File: config.mk
export PLATFORM = ihp-sg13g2
export DESIGN_NAME = pattern_gen
export DESIGN_NICKNAME = d
export VERILOG_FILES = /design/src/rtl/pattern_gen.sv
export SDC_FILE = /design/constraint.sdc
export NUM_CORES = 1
export LEC_CHECK = 0
export ABC_AREA = 1
export BUFFER_PORTS_ARGS = -buffer_cell sg13g2_buf_2
export CORE_MARGIN = 20
export CORE_UTILIZATION = 28
export DETAILED_ROUTE_END_ITERATION = 16
export PLACE_DENSITY = 0.53
export SLEW_MARGIN = 10
export SYNTH_ARGS = -nofsm -noshare
export SYNTH_HDL_FRONTEND = slang
export SYNTH_SLANG_ARGS = --single-unit
File: constraint.sdc
create_clock -name clk -period 0.85 [get_ports clk]
set_input_delay 0.17 -clock clk [delete_from_list [all_inputs] [get_ports clk]]
set_output_delay 0.17 -clock clk [all_outputs]
set_load 0.02 [all_outputs]
File: src/rtl/pattern_gen.sv
// pattern_gen: per-pixel test-pattern colour source.
//
// Answers each pixel request (req with col/row) one cycle later with a registered
// colour on next_color, with valid marking the answering cycle. The pattern is
// picked by mode_q. mode_q is reloaded from mode only on frame_start, so a
// pattern change never tears mid-frame.
//
// Build option: define PATTERN_GEN_SNOW_EN to build the 30-bit LFSR for the
// "snow" pattern. When it is left undefined, no LFSR is built and mode 2
// outputs 0 on every request.
//
// Ports:
//   clk          sole clock, rising edge
//   rst_n        asynchronous active-low reset
//   req          pixel request; its colour appears on the next cycle
//   col, row     pixel coordinates (no visible-area range check)
//   switches     user foreground colour
//   mode         requested pattern, sampled only on frame_start
//   frame_start  single-cycle start-of-frame pulse
//   next_color   registered pixel colour; holds between requests
//   valid        high the cycle after a req cycle
//
// Pattern modes (mode_q):
//   mode          | meaning
//   MODE_CHECKER  | static checkerboard, tile edge 2**TILE_LOG2 pixels
//   MODE_BARS     | vertical bars from the top 3 column bits
//   MODE_SNOW     | LFSR noise (0 when snow is not built)
//   MODE_SCROLL   | checkerboard shifted by scroll_q columns per frame
module pattern_gen #(
  parameter int COLOR_W   = 8,
  parameter int COL_W     = 10,
  parameter int ROW_W     = 10,
  parameter int TILE_LOG2 = 6
) (
  input  logic               clk,
  input  logic               rst_n,
  input  logic               req,
  input  logic [COL_W-1:0]   col,
  input  logic [ROW_W-1:0]   row,
  input  logic [COLOR_W-1:0] switches,
  input  logic [1:0]         mode,
  input  logic               frame_start,
  output logic [COLOR_W-1:0] next_color,
  output logic               valid
);

  typedef enum logic [1:0] {
    MODE_CHECKER = 2'd0,
    MODE_BARS    = 2'd1,
    MODE_SNOW    = 2'd2,
    MODE_SCROLL  = 2'd3
  } mode_e;

  mode_e              mode_q;
  logic [COL_W-1:0]   scroll_q, scroll_d;
  logic [COLOR_W-1:0] color_q, color_d;
  logic               valid_q;

  logic [COL_W-1:0]   sc;
  logic [2:0]         bar;
  logic               unused_bits;

`ifdef PATTERN_GEN_SNOW_EN
  logic [29:0]        lfsr_q, lfsr_d;
  logic               lfsr_fb;

  assign lfsr_fb = lfsr_q[29] ^ lfsr_q[5] ^ lfsr_q[3] ^ lfsr_q[0];
  assign lfsr_d  = {lfsr_q[28:0], lfsr_fb};
`endif

  // Only single bits of col/row/sc pick the pattern. The remaining bits are
  // intentionally unused.
  assign unused_bits = ^{col, row, sc, bar[2:1]};

  always_comb begin
    scroll_d = scroll_q + COL_W'(1);
    sc       = col + scroll_q;          // wraps modulo 2**COL_W
    bar      = col[COL_W-1 -: 3];
    color_d  = '0;
    case (mode_q)
      MODE_CHECKER: color_d = (col[TILE_LOG2] ^ row[TILE_LOG2]) ? '0 : switches;
      MODE_BARS:    color_d = bar[0] ? switches : ~switches;
`ifdef PATTERN_GEN_SNOW_EN
      MODE_SNOW:    color_d = lfsr_q[COLOR_W-1:0];
`else
      MODE_SNOW:    color_d = '0;
`endif
      MODE_SCROLL:  color_d = (sc[TILE_LOG2] ^ row[TILE_LOG2]) ? '0 : switches;
      default:      color_d = '0;
    endcase
  end

  // Every branch reads mode_q and scroll_q before they are updated. A request
  // in the same cycle as frame_start therefore still uses the old frame's
  // settings.
  always_ff @(posedge clk or negedge rst_n) begin
    if (!rst_n) begin
      mode_q   <= MODE_CHECKER;
      scroll_q <= '0;
      color_q  <= '0;
      valid_q  <= 1'b0;
`ifdef PATTERN_GEN_SNOW_EN
      lfsr_q   <= 30'h0000_0001;
`endif
    end else begin
      valid_q <= req;
      if (req) begin
        color_q <= color_d;
      end
      if (frame_start) begin
        mode_q   <= mode_e'(mode);
        scroll_q <= scroll_d;
      end
`ifdef PATTERN_GEN_SNOW_EN
      if (req && (mode_q == MODE_SNOW)) begin
        lfsr_q <= lfsr_d;
      end
`endif
    end
  end

  assign next_color = color_q;
  assign valid      = valid_q;

endmodule

==> results of run 1 <==
[routing by layer]
metal	track usage, %	wire length (um)	vias to the layer above
Metal5	0	0	-
Metal4	0	29	0
Metal3	6.034	1586	2
Metal2	10.67	2445	403
Metal1	-	-	565
[final cells by class]
type,instances,area (sq um)
fill,407,3625
inverter,14,85.28
multi-input combinational,99,923.5
clock buffer,6,79.83
clock inverter,2,10.89
sequential,18,889.1
timing repair buffer,59,518.9
[Yosys cell counts]
| cell type | number | area share (%) |
|---|---|---|
| nor2b_1 | 8 | 3.9 |
| xor2_1 | 3 | 2.3 |
| nand3_1 | 10 | 4.9 |
| nand2_2 | 1 | 0.58 |
| inv_1 | 14 | 4.1 |
| nand2b_1 | 2 | 0.97 |
| nor3_2 | 1 | 0.88 |
| o21ai_1 | 3 | 1.5 |
| buf_1 | 1 | 0.39 |
| a21oi_1 | 17 | 8.3 |
| nand2_1 | 19 | 7.4 |
| buf_4 | 1 | 0.78 |
| a22oi_1 | 1 | 0.58 |
| xnor2_1 | 6 | 4.7 |
| buf_2 | 1 | 0.49 |
| dfrbpq_1 | 18 | 47 |
| nor2_1 | 28 | 11 |
[registers in the layout, indices dropped and copies added, names as in the netlist]
signal      count
next_color      8
valid           1
mode_q          2
scroll_q        7
[logic make-up after synthesis]
kind of cell / synth area share (%)
xor gates and xnor gates: 7.018
and+or+nand+nor: 29.53
DFF: 47.37
AOI/OAI and AO/OA: 10.33
buffers and inverters: 5.751
[report_power, final]
group	switching (W)	internal, W	total (W)
registers	0.0000996	0.00145	0.00155
logic	0.000466	0.000410	0.000877
clock network	0.000203	0.000236	0.000440
total	0.000769	0.00210	0.00287
[path summary, 6_finish.rpt]
check	endpoint	cells past startpoint	startpoint	slack, ps
setup / recovery	next_color[6]	11	scroll_q[1]	-120
hold / removal	valid	1	req	80
setup reg to reg	next_color[6]	11	scroll_q[1]	-120
hold reg to reg	next_color[5]	2	next_color[5]	310
max in group asynchronous	next_color[0]	2	rst_n	470
min in group asynchronous	valid	1	rst_n	190
[repair_timing]
item,in CTS,in global routing
pin swaps,4,4
setup buffers,4,1
setup endpoints to repair,11,10
resized for setup,11,11
[worst reg2reg max path, delay by kind of cell (launching register included)]
family | cells | stage delay (ps)
AND/OR/NAND/NOR | 8 | 420
flip-flops | 1 | 200
AO/OA/AOI/OAI | 1 | 90
buffers and inverters | 2 | 130
[per-stage QoR]
stage          setup WS [ps]  total power, W  cells
5_1_grt               -179.6        0.003060    198
4_1_cts               -118.7        0.002835    197
2_1_floorplan         -5.669        0.001991    134
3_5_place_dp          -271.0        0.002295    185
3_3_place_gp          -232.9        0.002271    185
6_report              -119.2        0.002867    198
==> metrics.csv, run 1 <==
stage,metric,value,unit
global_route,first_global_vias,1023,
global_route,overflow,0,
cts,root_buffer,buf_4,
floorplan,die_height,121.5,um
run_status,violations,setup timing,
setup_path,path_max_fanout,4,
cells_and_area,stdcell_area,2508,sq um
timing,slew_viol_final,0,
timing,slew_headroom,93.51,%
cells_and_area,final_cell_mix,"37 x buf_2, 26 x nor2_1, 21 x buf_1",
cts,clk_latency,190,ps
floorplan,start_util,30.36,%
place,placed_area,2306,sq um
setup_path,path_class,reg2reg,
run,cap_violations,0,
place,portBuffers,31,
synthesis,synthCells,134,
synthesis,syn_nets,168,
floorplan,core,6133,sq um
cts,clk_pin_slew,40,ps
timing,min_period,969.2,ps
timing,finalHoldViolCount,0,
cells_and_area,layout.nets,231,
floorplan,io_pins,43,
floorplan,die_w,121.5,um
detailed_routing,routed_via_density,4.899,
setup_path,critPathCaptureType,register,
timing,setup_viol,9,
detailed_routing,drc,0,
timing,drv_fanout,0,
floorplan,num_rows,20,
timing,fin_worst_skew,4.172,ps
synthesis,syn_avg_cell_area,13.89,sq um
global_route,antenna_found_initial,0,
run_status,status,"complete, but fails checks",
detailed_routing,drt_iter0_markers,27,
cells_and_area,diodes,0,
floorplan,tap_cells,0,
place,gp_congestion,0.5069,
global_route,grt_pass1_wl,6285,um
setup_path,path_cells,inv_2 > nand2b_1 > nand2_2 > nand2_2 > nand2_1 > nand2_2 > nand2_2 > nand3_1 > buf_2 > nand3_1 > a21oi_1,
cells_and_area,final_common_cell,buf_2,
setup_path,crit_required,910,ps
cts,hold_buffers,0,
synthesis,synth_area,1862,sq um
cts,clock_path_buffers,2,
detailed_routing,wl_per_cell,20.51,um
setup_path,cp_data_arrival_time,1030,ps
setup_path,cp_num_buf_inv,2,
detailed_routing,ant_nets,0,
synthesis,ys_seq_area_share,47.37,%
synthesis,ys_types,17,
timing,fin_ws,-119.2,ps
cts,cts_made_buffers,5,
cells_and_area,drive_gt1_share,34.85,%
cells_and_area,fin_util,40.89,%
timing,holdWs,78.34,ps
detailed_routing,vias,970,
timing,rsz0062_at_grt,yes,
setup_path,cpMostUsedCell,nand2_2,
timing,max_slew.worst_pin.slew,162.6,ps
detailed_routing,first_pass_iters,4,
power_and_ir_drop,p_leak,235.9,nW
timing,fin_setup_tns,-659.3,ps
worst_hold_path,hp-class,in2reg,
cts,cts_tree,built,
floorplan,dieArea,14770,sq um
power_and_ir_drop,ir_drop,0.006318,V
detailed_routing,drt-total-wl,4061,um
cells_and_area,area_delta_synth_final,34.70,%
setup_path,cp_slowest_cell,dfrbpq_2,
timing,fmax,1.032,GHz
setup_path,startpoint_type,register,
cts,cts.sinks,18,
place,dpl.hpwl,3166,um
cts,htreeDepth,2,
synthesis,ys_ff_latch,18,
global_route,grt_max_degree,9,
power_and_ir_drop,p_per_area,1143,nW/um^2
timing,min_period_over_period,114.0,%
global_route,grt_usage,4.035,%
synthesis,synth_warnings,1,
setup_path,cpLargestDelayFamily,simple AND/OR/NAND/NOR gates,
setup_path,cpPeakStageDelay,200,ps
(Power assumes the default switching activity.)
==> inputs of run 2 (changes only) <==
--- a/config.mk
+++ b/config.mk
@@ -8,9 +8,11 @@
 export ABC_AREA = 1
 export BUFFER_PORTS_ARGS = -buffer_cell sg13g2_buf_2
 export CORE_MARGIN = 20
-export CORE_UTILIZATION = 28
+export CORE_UTILIZATION = 45
+export CTS_CLUSTER_DIAMETER = 150
 export DETAILED_ROUTE_END_ITERATION = 16
-export PLACE_DENSITY = 0.53
+export PLACE_DENSITY = 0.78
+export SKIP_LAST_GASP = 1
 export SLEW_MARGIN = 10
 export SYNTH_ARGS = -nofsm -noshare
 export SYNTH_HDL_FRONTEND = slang
==> metrics.csv, run 2 (same netlist as run 1, synthesis figures left out) <==
stage,metric,value,unit,change
cts,hold_buffers,0,,unchanged
detailed_routing,vias,973,,+0.31%
floorplan,io_pins,43,,unchanged
timing,fin_setup_tns,-1061,ps,-401.6 ps
detailed_routing,drt-metal2-wl,2324,um,-4.9%
detailed_routing,drt-total-wl,3888,um,-4.3%
setup_path,path_class,reg2reg,,
floorplan,num_rows,16,,-20%
global_route,grt_pass1_wl,6213,um,-1.1%
power_and_ir_drop,intPower,0.001984,W,-5.4%
setup_path,startpoint_type,register,,
cells_and_area,diodes,0,,unchanged
global_route,antenna_found_initial,0,,unchanged
power_and_ir_drop,p_clk_share,11.8,%,-3.5 points
cells_and_area,area_delta_synth_final,31.38,%,
cells_and_area,finalNonFillerCells,198,,unchanged
cts,cts_made_buffers,5,,unchanged
worst_hold_path,hp-class,in2reg,,
cells_and_area,final_cell_mix,"41 x buf_2, 26 x nor2_1, 22 x buf_1",,
power_and_ir_drop,p_sw,0.0007557,W,-1.8%
run,cap_violations,0,,unchanged
power_and_ir_drop,combPwrFrac,32.6,%,+2.0 points
timing,drv_fanout,0,,unchanged
cells_and_area,stdcell_area,2446,sq um,-2.5%
cts,clk_pin_slew,60,ps,+20 ps
floorplan,tap_cells,0,,unchanged
floorplan,die_height,104.3,um,-14%
global_route,overflow,0,,unchanged
floorplan,die_w,104.3,um,-14%
place,placed_area,2268,sq um,-1.7%
cells_and_area,seq_area,885.4,sq um,-0.41%
cells_and_area,drive_gt1_share,29.80,%,-5.1 points
cells_and_area,largest_reg_flops,8,,unchanged
timing,slew_headroom,92.23,%,-1.3 points
timing,holdWs,142.9,ps,+64.51 ps
timing,finalHoldViolCount,0,,unchanged
run_status,status,"complete, but fails checks",,
setup_path,critPathCaptureType,register,,
floorplan,dieArea,10880,sq um,-26%
detailed_routing,routed_via_density,4.914,,+0.31%
run_status,violations,setup timing,,
cts,root_buffer,buf_2,,
global_route,grt_usage,5.278,%,+1.2 points
place,placed_cells,182,,-1.6%
detailed_routing,drt_iter0_markers,38,,+41%
floorplan,core,3861,sq um,-37%
detailed_routing,metal4_length,89,um,+210%
detailed_routing,drc,0,,unchanged
detailed_routing,wl_metal3,1475,um,-7.0%
setup_path,path_max_fanout,6,,+2
place,dpl.hpwl,2933,um,-7.4%
detailed_routing,wl_per_cell,19.64,um,-4.3%
power_and_ir_drop,p_per_area,1120,nW/um^2,-2.0%
setup_path,cp_data_arrival_time,1070,ps,+40 ps
power_and_ir_drop,power.share.sequential,55.6,%,+1.5 points
cts,cts.sinks,18,,unchanged
setup_path,crit_required,910,ps,about the same
cts,clk_latency,190,ps,about the same
cells_and_area,layout.nets,231,,unchanged
timing,setup_viol,9,,unchanged
place,gp_congestion,0.5105,,+0.71%
cts,clock_path_buffers,2,,unchanged
cells_and_area,multi_input_area,909.0,sq um,-1.6%
power_and_ir_drop,ir_drop,0.01100,V,+74%
timing,fin_ws,-156.6,ps,-37.37 ps
timing,fmax,0.9935,GHz,-3.7%
cells_and_area,fin_util,63.35,%,+22 points
cts,cts_tree,built,,
floorplan,start_util,48.21,%,+18 points
timing,min_period,1007,ps,+37.37 ps
power_and_ir_drop,p_leak,101.0,nW,-57%
timing,max_slew.worst_pin.slew,194.8,ps,+32.23 ps
global_route,first_global_vias,1018,,-0.49%
global_route,grt_max_degree,9,,unchanged
place,portBuffers,31,,unchanged
timing,slew_viol_final,0,,unchanged
cells_and_area,final_common_cell,buf_2,,
detailed_routing,first_pass_iters,4,,unchanged
cells_and_area,n_fill_cell,215,,-47%
timing,min_period_over_period,118.4,%,+4.4 points
cts,htreeDepth,2,,unchanged
timing,fin_worst_skew,10.98,ps,+6.810 ps
detailed_routing,ant_nets,0,,unchanged
timing,rsz0062_at_grt,yes,,
power_and_ir_drop,swShare,27.58,%,+0.74 points
[run 2: cell count changes in the layout (fill, tap and decap cells not counted)]
cell      before  now
nand2_2       13    9
dfrbpq_2       4    2
buf_2         37   41
dfrbpq_1      14   16
buf_4          6    2
nand2_1        7   11
buf_1         21   22
buf_8          1    0
inv_1         11   14
inv_2          5    2
[run 2: area by class of cell]
class	instances	share of cell area, %
multi-input combinational	99	37.17
sequential	18	36.20
timing repair buffer	59	20.77
inverter	14	3.264
clock buffer	6	2.151
clock inverter	2	0.4451
[run 2: worst max-delay path: stages (launching register included)]
cell and delay (ps):
dfrbpq_1 200, inv_1 60, a22oi_1 120, nand2_2 80, nand2_2 40, nand2_2 50, nand3_1 50, buf_4 110
nand3_1 90, a21oi_1 90
[run 2: repair_timing]
action                                  4_1_cts  5_1_grt
setup buffers                                 7        3
resized for setup                             6        7
pin swaps                                     6        6
cloned                                        0        0
endpoints found under the setup margin       12       13
[run 2: layer usage]
metal	share of wire, %	vias up	GRT usage (%)
Metal2	60	395	15.03
Metal4	2.3	0	0
Metal1	-	563	-
Metal3	38	15	7.167
Metal5	0	-	0
[run 2: path summary, 6_finish.rpt]
path                          startpoint            end  slack [ps]  cells past startpoint
hold reg to reg            next_color[7]  next_color[7]         300                      2
min in group asynchronous          rst_n  next_color[7]         180                      1
max in group asynchronous          rst_n    scroll_q[5]         460                      2
setup reg to reg             scroll_q[2]  next_color[6]        -160                      9
hold / removal                   mode[1]      mode_q[1]         140                      3
setup / recovery             scroll_q[2]  next_color[6]        -160                      9
[run 2: per-stage QoR]
stage	setup slack (ps)	total power [W]
2_1_floorplan	-5.669	0.001991
3_3_place_gp	-208.5	0.002244
3_5_place_dp	-245.5	0.002272
4_1_cts	-134.2	0.002686
5_1_grt	-242.9	0.002901
6_report	-156.6	0.002740
[run 2: power by group through the flow]
stage               sequential (W)  combinational (W)  clock, W
floorplan                  0.00157           0.000426         0
global placement           0.00153           0.000715         0
detailed placement         0.00154           0.000735         0
CTS                        0.00152           0.000839  0.000330
global route               0.00154           0.000993  0.000367
finish                     0.00152           0.000893  0.000324
==> inputs of run 3 (changes only) <==
--- a/config.mk
+++ b/config.mk
@@ -11,7 +11,7 @@
 export CORE_UTILIZATION = 45
 export CTS_CLUSTER_DIAMETER = 150
 export DETAILED_ROUTE_END_ITERATION = 16
-export PLACE_DENSITY = 0.78
+export PLACE_DENSITY = 0.86
 export SKIP_LAST_GASP = 1
 export SLEW_MARGIN = 10
 export SYNTH_ARGS = -nofsm -noshare
==> metrics.csv, run 3 (same netlist as run 1, synthesis figures left out) <==
stage,metric,value,unit,change
run_status,violations,setup timing,,
timing,fin_setup_tns,-946.1,ps,+114.8 ps
global_route,first_global_vias,1041,,+2.3%
global_route,antenna_found_initial,0,,unchanged
timing,slew_headroom,91.28,%,-0.95 points
detailed_routing,vias,995,,+2.3%
timing,finalHoldViolCount,0,,unchanged
global_route,grt_pass1_wl,6307,um,+1.5%
cells_and_area,drive_gt1_share,33.33,%,+3.5 points
timing,min_period,976.1,ps,-30.44 ps
floorplan,core,3861,sq um,unchanged
timing,drv_fanout,0,,unchanged
detailed_routing,drt_iter0_markers,86,,+130%
cts,htreeDepth,2,,unchanged
setup_path,cp_data_arrival_time,1040,ps,-30 ps
timing,max_slew.worst_pin.slew,218.7,ps,+23.83 ps
power_and_ir_drop,p_per_area,1129,nW/um^2,+0.80%
setup_path,r2r_start,scroll_q[1],,
floorplan,die_height,104.3,um,unchanged
cells_and_area,seq_area,887.2,sq um,+0.20%
cells_and_area,layout.nets,225,,-2.6%
setup_path,crit_required,910,ps,about the same
cts,hold_buffers,0,,unchanged
detailed_routing,drc,0,,unchanged
worst_hold_path,hp-class,in2reg,,
detailed_routing,ant_nets,0,,unchanged
power_and_ir_drop,ir_drop,0.01080,V,-1.9%
cells_and_area,multi_input_area,916.3,sq um,+0.80%
power_and_ir_drop,p_leak,102.6,nW,+1.5%
setup_path,endpoint,next_color[1],,
timing,fin_worst_skew,15.49,ps,+4.506 ps
setup_path,path_class,reg2reg,,
floorplan,dieArea,10880,sq um,unchanged
place,dpl.hpwl,3017,um,+2.9%
power_and_ir_drop,p_total,0.002721,W,-0.70%
global_route,grt_usage,5.413,%,+0.14 points
place,portBuffers,31,,unchanged
timing,slew_viol_final,0,,unchanged
setup_path,reg2reg_depth,11,,+2
run_status,status,"complete, but fails checks",,
cells_and_area,n_fill_cell,213,,-0.93%
place,placed_area,2255,sq um,-0.56%
floorplan,tap_cells,0,,unchanged
cells_and_area,final_common_cell,buf_2,,
place,gp_congestion,0.5090,,-0.29%
cells_and_area,largest_reg_flops,8,,unchanged
detailed_routing,wl_per_cell,20.02,um,+2.0%
power_and_ir_drop,combPwrFrac,31.5,%,-1.1 points
power_and_ir_drop,swShare,27.65,%,+0.073 points
detailed_routing,drt-total-wl,3844,um,-1.1%
setup_path,worstSetupStartpoint,scroll_q[1],,
worst_hold_path,holdCritStartpoint,req,,
cts,cts.sinks,18,,unchanged
setup_path,cp_slowest_cell,dfrbpq_2,,
cts,clk_pin_slew,70,ps,about the same
floorplan,die_w,104.3,um,unchanged
setup_path,critPathCaptureType,register,,
detailed_routing,routed_via_density,5.182,,+5.5%
floorplan,num_rows,16,,unchanged
cts,root_buffer,buf_2,,
power_and_ir_drop,power.share.sequential,56.3,%,+0.7 points
power_and_ir_drop,p_sw,0.0007524,W,-0.44%
setup_path,cp_num_buf_inv,2,,unchanged
timing,setup_viol,10,,+1
setup_path,cpLargestDelayFamily,simple AND/OR/NAND/NOR gates,,
floorplan,io_pins,43,,unchanged
setup_path,cpPeakStageDelay,220,ps,+20 ps
setup_path,path_cells,inv_2 > nand2b_1 > nand2_2 > nand2_2 > nand2_2 > nand2_2 > nand2_2 > nand3_1 > buf_4 > nand3_1 > a21oi_1,,
setup_path,path_max_fanout,8,,+2
floorplan,start_util,48.21,%,unchanged
cells_and_area,final_cell_mix,"43 x buf_2, 26 x nor2_1, 17 x a21oi_1",,
cts,cts_made_buffers,5,,unchanged
cts,cts_tree,built,,
setup_path,cp.depth,11,,+2
setup_path,r2r-end,next_color[1],,
cells_and_area,area_delta_synth_final,29.43,%,
timing,min_period_over_period,114.8,%,-3.6 points
run,cap_violations,0,,unchanged
cts,clk_latency,200,ps,about the same
setup_path,cpMostUsedCell,nand2_2,,
cells_and_area,stdcell_area,2410,sq um,-1.5%
power_and_ir_drop,intPower,0.001968,W,-0.80%
detailed_routing,first_pass_iters,4,,unchanged
timing,rsz0062_at_grt,yes,,
cells_and_area,diodes,0,,unchanged
global_route,overflow,0,,unchanged
cts,clock_path_buffers,2,,unchanged
timing,fin_ws,-126.1,ps,+30.44 ps
global_route,grt_max_degree,9,,unchanged
setup_path,startpoint_type,register,,
setup_path,rrSetupSlack,-130,ps,+30 ps
power_and_ir_drop,p_clk_share,12.2,%,+0.4 points
timing,fmax,1.024,GHz,+3.1%
[run 3: repair_timing]
item	CTS	global route
pin swaps	3	6
setup buffers	4	0
gates resized for setup	12	4
endpoints found under the setup margin	12	11
gates cloned	0	0
[run 3: area by class of cell]
cell class	count	share of cell area (%)
clock buffer	6	2.184
clock inverter	2	0.4518
inverter	14	3.389
multi-input combinational	99	38.03
sequential	18	36.82
timing repair buffer	53	19.13
[run 3: worst register-to-register path: cells and delay by family (launching register included)]
kind / cells / stage delay [ps]
and+or+nand+nor: 8 / 400
buffers and inverters: 2 / 150
AOI/OAI and AO/OA: 1 / 80
DFF: 1 / 220
[run 3: per-layer routing]
layer	up-vias	track usage [%]	wire length [um]
Metal1	553	-	-
Metal2	405	16.07	2360
Metal3	37	6.865	1295
Metal4	0	0	188
Metal5	-	0	0
[run 3: through the flow]
| step | hold WS [ps] | utilization, % | std cells | worst slack [ps] |
|---|---|---|---|---|
| floorplan | 202.2 | - | 134 | -5.669 |
| global placement | 287.8 | 58.41 | 180 | -208.9 |
| detailed placement | 287.9 | 58.41 | 180 | -276.9 |
| CTS | 106.0 | 62.12 | 192 | -108.9 |
| global route | 91.62 | 62.41 | 192 | -220.5 |
| finish | 112.5 | 62.41 | 192 | -126.1 |
[run 3: power groups by stage]
stage / clock network [W] / registers (W) / logic, W
after global routing: 0.000374 / 0.00155 / 0.000956
final: 0.000332 / 0.00153 / 0.000856
after global placement: 0 / 0.00154 / 0.000703
after detailed placement: 0 / 0.00154 / 0.000734
after CTS: 0.000335 / 0.00153 / 0.000836
after floorplan: 0 / 0.00157 / 0.000426
[run 3: worst min-delay path by stage]
stage / endpoint / slack [ps] / cells past startpoint
after global routing: valid / 90 / 1
after global placement: scroll_q[6] / 290 / 1
final: valid / 110 / 1
after detailed placement: next_color[7] / 290 / 2
after CTS: valid / 110 / 1
after floorplan: valid / 200 / 0
